**src/rtl/water_level_decoder_if.sv**
```systemverilog
// Water-level bus: sampled row lines in, decoded level and status out.
// The master side drives the lines; the decoder is the slave.
interface water_level_decoder_if #(
    parameter int NROWS = 7,
    parameter int LVL_W = $clog2(NROWS + 1)
);
    logic [2*NROWS-1:0] lines;
    logic [LVL_W-1:0]   level;
    logic               level_valid;
    logic               level_change;
    logic               moving_up;
    logic               moving_down;
    logic               full;
    logic               empty;
    logic               fault;

    modport master (
        output lines,
        input  level, level_valid, level_change,
        input  moving_up, moving_down, full, empty, fault
    );

    modport slave (
        input  lines,
        output level, level_valid, level_change,
        output moving_up, moving_down, full, empty, fault
    );
endinterface

```
**src/rtl/water_level_decoder.sv**
```systemverilog
// Debounces the 2-bit-per-row water-level bus and decodes the
// thermometer fill into a level with direction and fault flags.
module water_level_decoder #(
    parameter int NROWS         = 7,
    parameter int STABLE_CYCLES = 4,
    parameter int CNT_W         = 3
) (
    input  logic                  clk,
    input  logic                  rst,
    water_level_decoder_if.slave  bus
);
    localparam int LVL_W = $clog2(NROWS + 1);

    typedef enum logic [1:0] {ST_INIT, ST_TRACK, ST_FAULT} state_t;

    state_t             r_state, w_state_n;
    logic [2*NROWS-1:0] r_lines_q;
    logic [CNT_W-1:0]   r_cnt, w_cnt_n;
    logic [LVL_W-1:0]   r_level, w_level_n;
    logic               r_valid, w_valid_n;
    logic               r_chg, w_chg_n;
    logic               r_up, w_up_n;
    logic               r_dn, w_dn_n;
    logic               r_full, w_full_n;
    logic               r_empty, w_empty_n;
    logic               r_fault, w_fault_n;

    logic [LVL_W-1:0]   w_k;
    logic               w_ok;
    logic               w_seen;
    logic               w_commit;
    logic [1:0]         w_row;

    // Thermometer decode: count full rows from the bottom; after the first
    // non-full row (which may be partial or empty) every row must be empty.
    always_comb begin
        w_k    = '0;
        w_ok   = 1'b1;
        w_seen = 1'b0;
        w_row  = 2'b00;
        for (int r = 0; r < NROWS; r++) begin
            w_row = r_lines_q[2*r +: 2];
            if (!w_seen) begin
                if (w_row == 2'b11) w_k = w_k + LVL_W'(1);
                else                w_seen = 1'b1;
            end else if (w_row != 2'b00) begin
                w_ok = 1'b0;
            end
        end
    end

    // Stability counter: a new value on the bus restarts the window.
    always_comb begin
        if (bus.lines != r_lines_q)
            w_cnt_n = '0;
        else if (r_cnt == CNT_W'(STABLE_CYCLES))
            w_cnt_n = r_cnt;
        else
            w_cnt_n = r_cnt + CNT_W'(1);
    end

    // The commit edge is the one on which the counter reaches saturation.
    assign w_commit = (r_cnt == CNT_W'(STABLE_CYCLES - 1));

    // Next-state and output decode; pulses default low every cycle.
    always_comb begin
        w_state_n = r_state;
        w_level_n = r_level;
        w_valid_n = r_valid;
        w_fault_n = r_fault;
        w_chg_n   = 1'b0;
        w_up_n    = 1'b0;
        w_dn_n    = 1'b0;
        if (w_commit) begin
            unique case (r_state)
                ST_INIT: begin
                    if (w_ok) begin
                        w_state_n = ST_TRACK;
                        w_level_n = w_k;
                        w_valid_n = 1'b1;
                    end else begin
                        w_state_n = ST_FAULT;
                        w_fault_n = 1'b1;
                    end
                end
                ST_TRACK, ST_FAULT: begin
                    if (w_ok) begin
                        w_state_n = ST_TRACK;
                        w_fault_n = 1'b0;
                        w_valid_n = 1'b1;
                        w_level_n = w_k;
                        if (r_valid && (w_k != r_level)) begin
                            w_chg_n = 1'b1;
                            w_up_n  = (w_k > r_level);
                            w_dn_n  = (w_k < r_level);
                        end
                    end else begin
                        w_state_n = ST_FAULT;
                        w_fault_n = 1'b1;
                    end
                end
                default: w_state_n = ST_INIT;
            endcase
        end
        w_full_n  = (w_level_n == LVL_W'(NROWS));
        w_empty_n = w_valid_n && (w_level_n == '0);
    end

    // State, sample and output registers.
    always_ff @(posedge clk or posedge rst) begin
        if (rst) begin
            r_state   <= ST_INIT;
            r_lines_q <= '0;
            r_cnt     <= '0;
            r_level   <= '0;
            r_valid   <= 1'b0;
            r_chg     <= 1'b0;
            r_up      <= 1'b0;
            r_dn      <= 1'b0;
            r_full    <= 1'b0;
            r_empty   <= 1'b0;
            r_fault   <= 1'b0;
        end else begin
            r_state   <= w_state_n;
            r_lines_q <= bus.lines;
            r_cnt     <= w_cnt_n;
            r_level   <= w_level_n;
            r_valid   <= w_valid_n;
            r_chg     <= w_chg_n;
            r_up      <= w_up_n;
            r_dn      <= w_dn_n;
            r_full    <= w_full_n;
            r_empty   <= w_empty_n;
            r_fault   <= w_fault_n;
        end
    end

    assign bus.level        = r_level;
    assign bus.level_valid  = r_valid;
    assign bus.level_change = r_chg;
    assign bus.moving_up    = r_up;
    assign bus.moving_down  = r_dn;
    assign bus.full         = r_full;
    assign bus.empty        = r_empty;
    assign bus.fault        = r_fault;
endmodule

```
**src/flat_wrapper.sv**
```systemverilog
// flat-port wrapper written by rule: the top's interface ports become plain ports
module water_level_decoder_flat 
#(
    parameter int NROWS         = 7,
    parameter int STABLE_CYCLES = 4,
    parameter int CNT_W         = 3
)
  (clk, rst, bus_lines, bus_level, bus_level_valid, bus_level_change, bus_moving_up, bus_moving_down, bus_full, bus_empty, bus_fault);
  water_level_decoder_if #(.NROWS(NROWS)) bus_i ();
  input  logic clk;
  input  logic rst;
  input wire logic [$bits(bus_i.lines)-1:0] bus_lines;
  output wire logic [$bits(bus_i.level)-1:0] bus_level;
  output wire logic [$bits(bus_i.level_valid)-1:0] bus_level_valid;
  output wire logic [$bits(bus_i.level_change)-1:0] bus_level_change;
  output wire logic [$bits(bus_i.moving_up)-1:0] bus_moving_up;
  output wire logic [$bits(bus_i.moving_down)-1:0] bus_moving_down;
  output wire logic [$bits(bus_i.full)-1:0] bus_full;
  output wire logic [$bits(bus_i.empty)-1:0] bus_empty;
  output wire logic [$bits(bus_i.fault)-1:0] bus_fault;
  assign bus_i.lines = bus_lines;
  assign bus_level = bus_i.level;
  assign bus_level_valid = bus_i.level_valid;
  assign bus_level_change = bus_i.level_change;
  assign bus_moving_up = bus_i.moving_up;
  assign bus_moving_down = bus_i.moving_down;
  assign bus_full = bus_i.full;
  assign bus_empty = bus_i.empty;
  assign bus_fault = bus_i.fault;
  water_level_decoder #(.NROWS(NROWS), .STABLE_CYCLES(STABLE_CYCLES), .CNT_W(CNT_W)) u_core (.clk(clk), .rst(rst), .bus(bus_i));
endmodule
```
**config.mk**
```make
export PLATFORM = ihp-sg13g2
export DESIGN_NAME = water_level_decoder_flat
export DESIGN_NICKNAME = d
export VERILOG_FILES = /design/src/rtl/water_level_decoder_if.sv /design/src/rtl/water_level_decoder.sv /design/src/flat_wrapper.sv
export SDC_FILE = /design/constraint.sdc
export NUM_CORES = 1
export LEC_CHECK = 0
export ABC_AREA = 1
export BUFFER_PORTS_ARGS = -buffer_cell sg13g2_buf_2
export CAP_MARGIN = 20
export CORE_MARGIN = 35
export CORE_UTILIZATION = 30
export CTS_CLUSTER_SIZE = 4
export DETAILED_ROUTE_END_ITERATION = 8
export PLACE_DENSITY = 0.5
export SYNTH_ARGS = -nofsm -noshare
export SYNTH_HDL_FRONTEND = slang
export SYNTH_SLANG_ARGS = --single-unit
```
**constraint.sdc**
```tcl
create_clock -name clk -period 1.4 [get_ports clk]
set_input_delay 0.14 -clock clk [delete_from_list [all_inputs] [get_ports clk]]
set_output_delay 0.14 -clock clk [all_outputs]
set_load 0.01 [all_outputs]
```
==> flow_metrics.tcl, run 1 <==
set metrics [dict create \
    vias_per_cell 5.37 \
    cp_max_fo 6 \
    drv_fanout 0 \
    arrival_ps 1340 \
    hold_viol_final 0 \
    ff2ff_path_depth 8 \
    syn_to_final_growth_pct 24.9 \
    die_h_um 163 \
    grt_usage_pct 2.75 \
    fin_util_pct 40.0 \
    hold_ws_ps 282 \
    drive_gt1_share_pct 23.0 \
    synth_cell_types 21 \
    fin_total_pwr_mw 1.69 \
    fillers 518 \
    synthCells 163 \
    outcome "finished clean" \
    core_um2 8050 \
    cts_tree "done" \
    synth.top_cells.by_area "dfrbpq_1 (55%), nand2_1 (7.9%), nor2_1 (5.6%)" \
    cts_setup_buffers 0 \
    ys_warn_count 1 \
    cp_slowest_stage_delay_ps 240 \
    gp_congestion 0.486 \
    synth_fp_nets 179 \
    r2r_end "u_core.bus.empty$_DFF_PP0_" \
    dp_hpwl_mm 4.05 \
    setup_tns_ps 0 \
    overflow 0 \
    final-setup-viol-count 0 \
    clock_path_buffers 2 \
    antenna_cells 0 \
    clk_pin_slew_ps 40 \
    die_x_um 163 \
    r2r_setup_slack_ps 160 \
    firstDrtPassIters 4 \
    placed_cells 191 \
    fin_ws_ps 163 \
    drc 0 \
    design_area_um2 3220 \
    wl_mm 5.14 \
    yosys.area.top_type_share_pct 55.0 \
    cap_violations 0 \
    ir_drop_mv 11.3 \
    initial_core_util_pct 32.1 \
    rr_startpoint "u_core.r_lines_q[5]$_DFF_PP0_" \
    critPathKind "register to register" \
    slew_headroom_pct 90.5 \
    crit_required_ps 1500 \
    cts_hold_buf 5 \
    instances_no_fill 217 \
    drt_iter0_drc 55 \
    fin_crit_ps 1240 \
    root_buffer "buf_4" \
    synth_seq_cells 29 \
    via_count 1166 \
    worst_path_most_repeated_cell "nand2_2" \
    placed_cell_area_um2 2850 \
    rsz0062_at_grt "no" \
    routedWlPerCell_um 23.7 \
    io_buffers 25 \
    numClockSinks 29 \
    max_freq_mhz 808 \
    leakage_nw 317 \
    final_nets 232 \
    antenna_found_initial 0 \
    period_share_pct 88.4 \
    p_per_area_nw_per_um2 524 \
    nWellTaps 0 \
    syn_area_um2 2580 \
    cts_resized 0 \
    insertion_delay_ps 220 \
    die_area_um2 26500 \
    worst_setup_path_end_kind "register" \
    hold_class "input port to async pin" \
    slowest_stage "nand4_1" \
    row_count 23 \
    report.final.slew_viol_count 0 \
    top_level_ports 26 \
    yosysTopAreaCell "dfrbpq_1" \
    crit_path_start_kind "register" \
    place_ws_ps 195 \
    ant_nets 0 \
    cts_buffers 9 \
    grt_pass1_wl_mm 7.63 \
    tightest_slew_ps 238 \
    final_common_cell "dfrbpq_1" \
    final_cell_mix "dfrbpq_1 (29), nand2_1 (28), inv_1 (26), buf_2 (26), nor2_1 (20)" \
    avgSynthCellArea_um2 15.8 \
    grt_start_max_net_pins 9 \
    yosysSeqAreaShare_pct 55.0 \
    crit_chain "nand2_2 > nor2_2 > nand4_1 > nand2_2 > nand2_2 > nand2_2 > nand3_1 > nor2_1" \
    cts.htree.levels 3 \
    grt_pass1_vias 1171 \
    fin_skew_ps 4.10 \
]
==> sequential cells by signal, summed over array words and instances (netlist names) <==
signal	flops
u_core.r_lines_q	14
u_core.bus.full	1
u_core.bus.level	3
u_core.bus.level_change	1
u_core.bus.fault	1
u_core.r_state	2
u_core.bus.moving_down	1
u_core.bus.moving_up	1
u_core.r_cnt	3
u_core.bus.level_valid	1
u_core.bus.empty	1
==> logic make-up after synthesis <==
family          after synthesis  synth area share [%]
compound gates               13                  5.27
xor+xnor                     10                  5.62
buf+inv                      23                  4.85
flops                        29                  55.0
simple gates                 88                  29.2
==> power breakdown <==
| group | switching [mW] | total [mW] | internal (mW) |
|---|---|---|---|
| Combinational | 0.0483 | 0.108 | 0.0598 |
| Clock | 0.204 | 0.445 | 0.241 |
| Sequential | 0.0118 | 1.14 | 1.13 |
| Total | 0.264 | 1.69 | 1.43 |
==> critical path: cells and delay by family, from the launching register on <==
| kind | cells | cell delay (ps) |
|---|---|---|
| flip-flops | 1 | 210 |
| AND/OR/NAND/NOR | 8 | 900 |
==> worst max path at each step <==
stage	startpoint	to	slack, ps	cells after the start
floorplan	u_core.r_lines_q[5]$_DFF_PP0_	u_core.bus.empty$_DFF_PP0_	350	8
global placement	u_core.r_lines_q[5]$_DFF_PP0_	u_core.bus.empty$_DFF_PP0_	250	8
detailed placement	u_core.r_lines_q[5]$_DFF_PP0_	u_core.bus.empty$_DFF_PP0_	200	8
CTS	u_core.r_lines_q[5]$_DFF_PP0_	u_core.bus.empty$_DFF_PP0_	170	8
global route	u_core.r_lines_q[5]$_DFF_PP0_	u_core.bus.empty$_DFF_PP0_	50	8
finish	u_core.r_lines_q[5]$_DFF_PP0_	u_core.bus.empty$_DFF_PP0_	160	8
==> cell type report <==
type / count / area, µm² / area share (%)
clock buffers: 9 / 131 / 4.05
clock inverters: 3 / 16.3 / 0.506
inverters: 23 / 125 / 3.88
multi-input cells: 111 / 1040 / 32.1
flip-flops and latches: 29 / 1420 / 44.1
repair buffers: 42 / 495 / 15.4
==> cells in the mapped netlist <==
master and instances:
o21ai_1 7, nand3_1 11, xnor2_1 5, nor2_1 20, a21oi_1 2, nor2b_1 5
nor4_1 3, nor2_2 2, nor3_1 2, nand2_1 28, nand2b_2 2, a21oi_2 1
nand3b_1 1, nand4_1 2, dfrbpq_1 29, nand2_2 9, nand2b_1 3, xor2_1 5
a21o_1 2, inv_1 23, a221oi_1 1
==> layer usage <==
layer / global-route usage (%) / up-vias / wire, µm
Metal5: 0 / - / 0
Metal4: 0 / 0 / 120
Metal3: 4.11 / 17 / 2020
Metal2: 7.24 / 505 / 3000
Metal1: - / 644 / -
(Power assumes the default switching activity.)
==> inputs of run 2 (changes only) <==
--- a/config.mk
+++ b/config.mk
@@ -5,7 +5,6 @@
 export SDC_FILE = /design/constraint.sdc
 export NUM_CORES = 1
 export LEC_CHECK = 0
-export ABC_AREA = 1
 export BUFFER_PORTS_ARGS = -buffer_cell sg13g2_buf_2
 export CAP_MARGIN = 20
 export CORE_MARGIN = 35
==> run 2 against run 1 <==
Against the previous run:
- hold slack got worse by 37 ps
- flip-flop and latch count did not move
- routed wire length fell by 2.8%
- core utilization rose by 0.40 points
- non-clock buffer count rose by 9
- synthesized area fell by 1.8%
- sequential share of layout area barely moved
- highest routed layer unchanged
- die area fell by 1.0%
==> flow_metrics.tcl, run 2 <==
set metrics [dict create \
    multi_input_area_um2 1070 \
    placed_cell_area_um2 2800 \
    tightest_slew_ps 217 \
    via_count 1190 \
    ir_drop_mv 3.38 \
    period_share_pct 91.6 \
    worst_path_most_repeated_cell "buf_2" \
    insertion_delay_ps 220 \
    root_buffer "buf_4" \
    gp_congestion 0.505 \
    worst_setup_path_end_kind "register" \
    synthTopCellsByCount "dfrbpq_1 (29), o21ai_1 (12), xor2_1 (11)" \
    design_area_um2 3220 \
    die_h_um 162 \
    routedWlPerCell_um 25.5 \
    cap_violations 0 \
    syn_to_final_growth_pct 27.1 \
    largest-register "u_core.r_lines_q" \
    grt_pass1_vias 1193 \
    cts.htree.levels 3 \
    synth.top_cells.by_area "dfrbpq_1 (56%), xor2_1 (6.3%), o21ai_1 (4.3%)" \
    row_count 23 \
    cp_max_fo 6 \
    yosysTopAreaCell "dfrbpq_1" \
    initial_core_util_pct 31.8 \
    avgSynthCellArea_um2 18.9 \
    crit_chain "nand4_1 > buf_2 > nor2_2 > nand2_2 > o21ai_1 > buf_2 > buf_1 > and4_1 > and2_1" \
    drv_fanout 0 \
    final_cell_mix "dfrbpq_1 (29), buf_2 (28), dlygate4sd3_1 (14)" \
    internal_power_mw 1.42 \
    synth_fp_nets 150 \
    clk_pin_slew_ps 40 \
    fin_crit_ps 1280 \
    wl_mm 5.00 \
    cts_tree "done" \
    hold_ws_ps 245 \
    fillers 501 \
    use_metal4_pct 0 \
    top_level_ports 26 \
    grtUsagemetal3_pct 4.97 \
    leakage_nw 312 \
    p_sw_mw 0.263 \
    cp_slowest_stage_delay_ps 240 \
    synth_seq_cells 29 \
    final-setup-viol-count 0 \
    crit_required_ps 1510 \
    grt_busiest_layer "Metal2" \
    max_freq_mhz 780 \
    hold_class "input port to async pin" \
    slew_headroom_pct 91.4 \
    p_per_area_nw_per_um2 523 \
    cts_resized 0 \
    largest_reg_flops 14 \
    cts_buffers 9 \
    synthCells 134 \
    overflow 0 \
    final_common_cell "dfrbpq_1" \
    core_um2 7970 \
    ys_warn_count 1 \
    p_sw_share_pct 15.6 \
    drc 0 \
    die_area_um2 26200 \
    p_comb_share_pct 5.8 \
    placed_cells 165 \
    synth_cell_types 25 \
    grt_start_max_net_pins 9 \
    setup_tns_ps 0 \
    numClockSinks 29 \
    syn_area_um2 2530 \
    grt_pass1_wl_mm 7.64 \
    power_frac_seq_pct 67.7 \
    yosys.area.top_type_share_pct 56.0 \
    instances_no_fill 196 \
    drt_iter0_drc 59 \
    outcome "finished clean" \
    firstDrtPassIters 4 \
    ys.flop_type "dfrbpq_1" \
    gr-usage-metal2_pct 5.99 \
    nWellTaps 0 \
    ant_nets 0 \
    dp_hpwl_mm 3.98 \
    io_buffers 25 \
    drive_gt1_share_pct 21.4 \
    report.final.slew_viol_count 0 \
    clock_path_buffers 2 \
    antenna_cells 0 \
    critPathKind "register to register" \
    seq_area_um2 1420 \
    rsz0062_at_grt "no" \
    grt_usage_pct 2.72 \
    clkPwrFrac_pct 26.6 \
    antenna_found_initial 0 \
    crit_path_start_kind "register" \
    arrival_ps 1390 \
    hold_viol_final 0 \
    slowest_stage "dfrbpq_1" \
    final_nets 211 \
    synth_most_common_cell "dfrbpq_1" \
    die_x_um 162 \
    fin_skew_ps 5.04 \
    yosysSeqAreaShare_pct 56.0 \
    vias_per_cell 6.07 \
]
-- run 2: cell families after synthesis --
kind of cell | count (synthesis) | share of synthesized area [%]
and+or+nand+nor | 54 | 20.4
muxes | 5 | 3.58
AOI/OAI and AO/OA | 22 | 8.38
DFF | 29 | 56.0
xor gates and xnor gates | 17 | 9.74
buffers and inverters | 7 | 1.86
-- run 2: worst paths after layout --
kind                                                    start                                to  slack [ps]  cells after the start
max in group asynchronous                                 rst     u_core.bus.level[1]$_DFF_PP0_         760                      4
worst max-delay path            u_core.r_lines_q[9]$_DFF_PP0_  u_core.bus.moving_down$_DFF_PP0_         120                      9
min in group clk                  u_core.r_cnt[0]$_DFFE_PP0P_       u_core.r_cnt[0]$_DFFE_PP0P_         290                      1
worst min register to register    u_core.r_cnt[0]$_DFFE_PP0P_       u_core.r_cnt[0]$_DFFE_PP0P_         290                      1
worst min-delay path                                      rst       u_core.r_cnt[0]$_DFFE_PP0P_         250                      2
worst max register to register  u_core.r_lines_q[9]$_DFF_PP0_  u_core.bus.moving_down$_DFF_PP0_         120                      9
-- run 2: power by group through the flow --
stage	sequential, mW	combinational (mW)	clock, mW
after global routing	1.14	0.106	0.500
after global placement	1.15	0.0724	0
after detailed placement	1.15	0.0732	0
after floorplan	1.15	0.0428	0
final	1.14	0.0971	0.448
after CTS	1.14	0.0734	0.462
-- run 2: layer usage --
metal / routed length (µm) / vias up / part of all wire, %
Metal1: - / 620 / -
Metal3: 2460 / 31 / 49
Metal2: 2390 / 539 / 48
Metal5: 0 / - / 0
Metal4: 143 / 0 / 2.9
-- run 2: cell type report --
class,count,share of cell area [%]
Multi-Input combinational cell,98,33.1
Sequential cell,29,44.1
Timing Repair Buffer,51,17.2
Inverter,6,1.01
Clock inverter,3,0.507
Clock buffer,9,4.05
-- run 2: what timing repair did --
item                       in CTS  in global routing
hold endpoints to repair        0                 14
setup endpoints to repair       0                  8
hold buffers                    0                 14
setup buffers                   0                  5
-- run 2: worst max-delay path, delay by kind of cell, from the launching register on --
kind	cells	cell delay (ps)
compound gates	1	50
buf+inv	3	320
flops	1	240
simple gates	5	550
-- run 2: metrics by stage --
step                      worst slack (ps)  power (mW)  utilization, %
final                                  118        1.69            40.4
after global routing                  31.0        1.75            40.4
after CTS                             22.3        1.68            37.0
after global placement                79.2        1.22            35.1
after detailed placement              48.5        1.23            35.1
after floorplan                        308        1.19               -
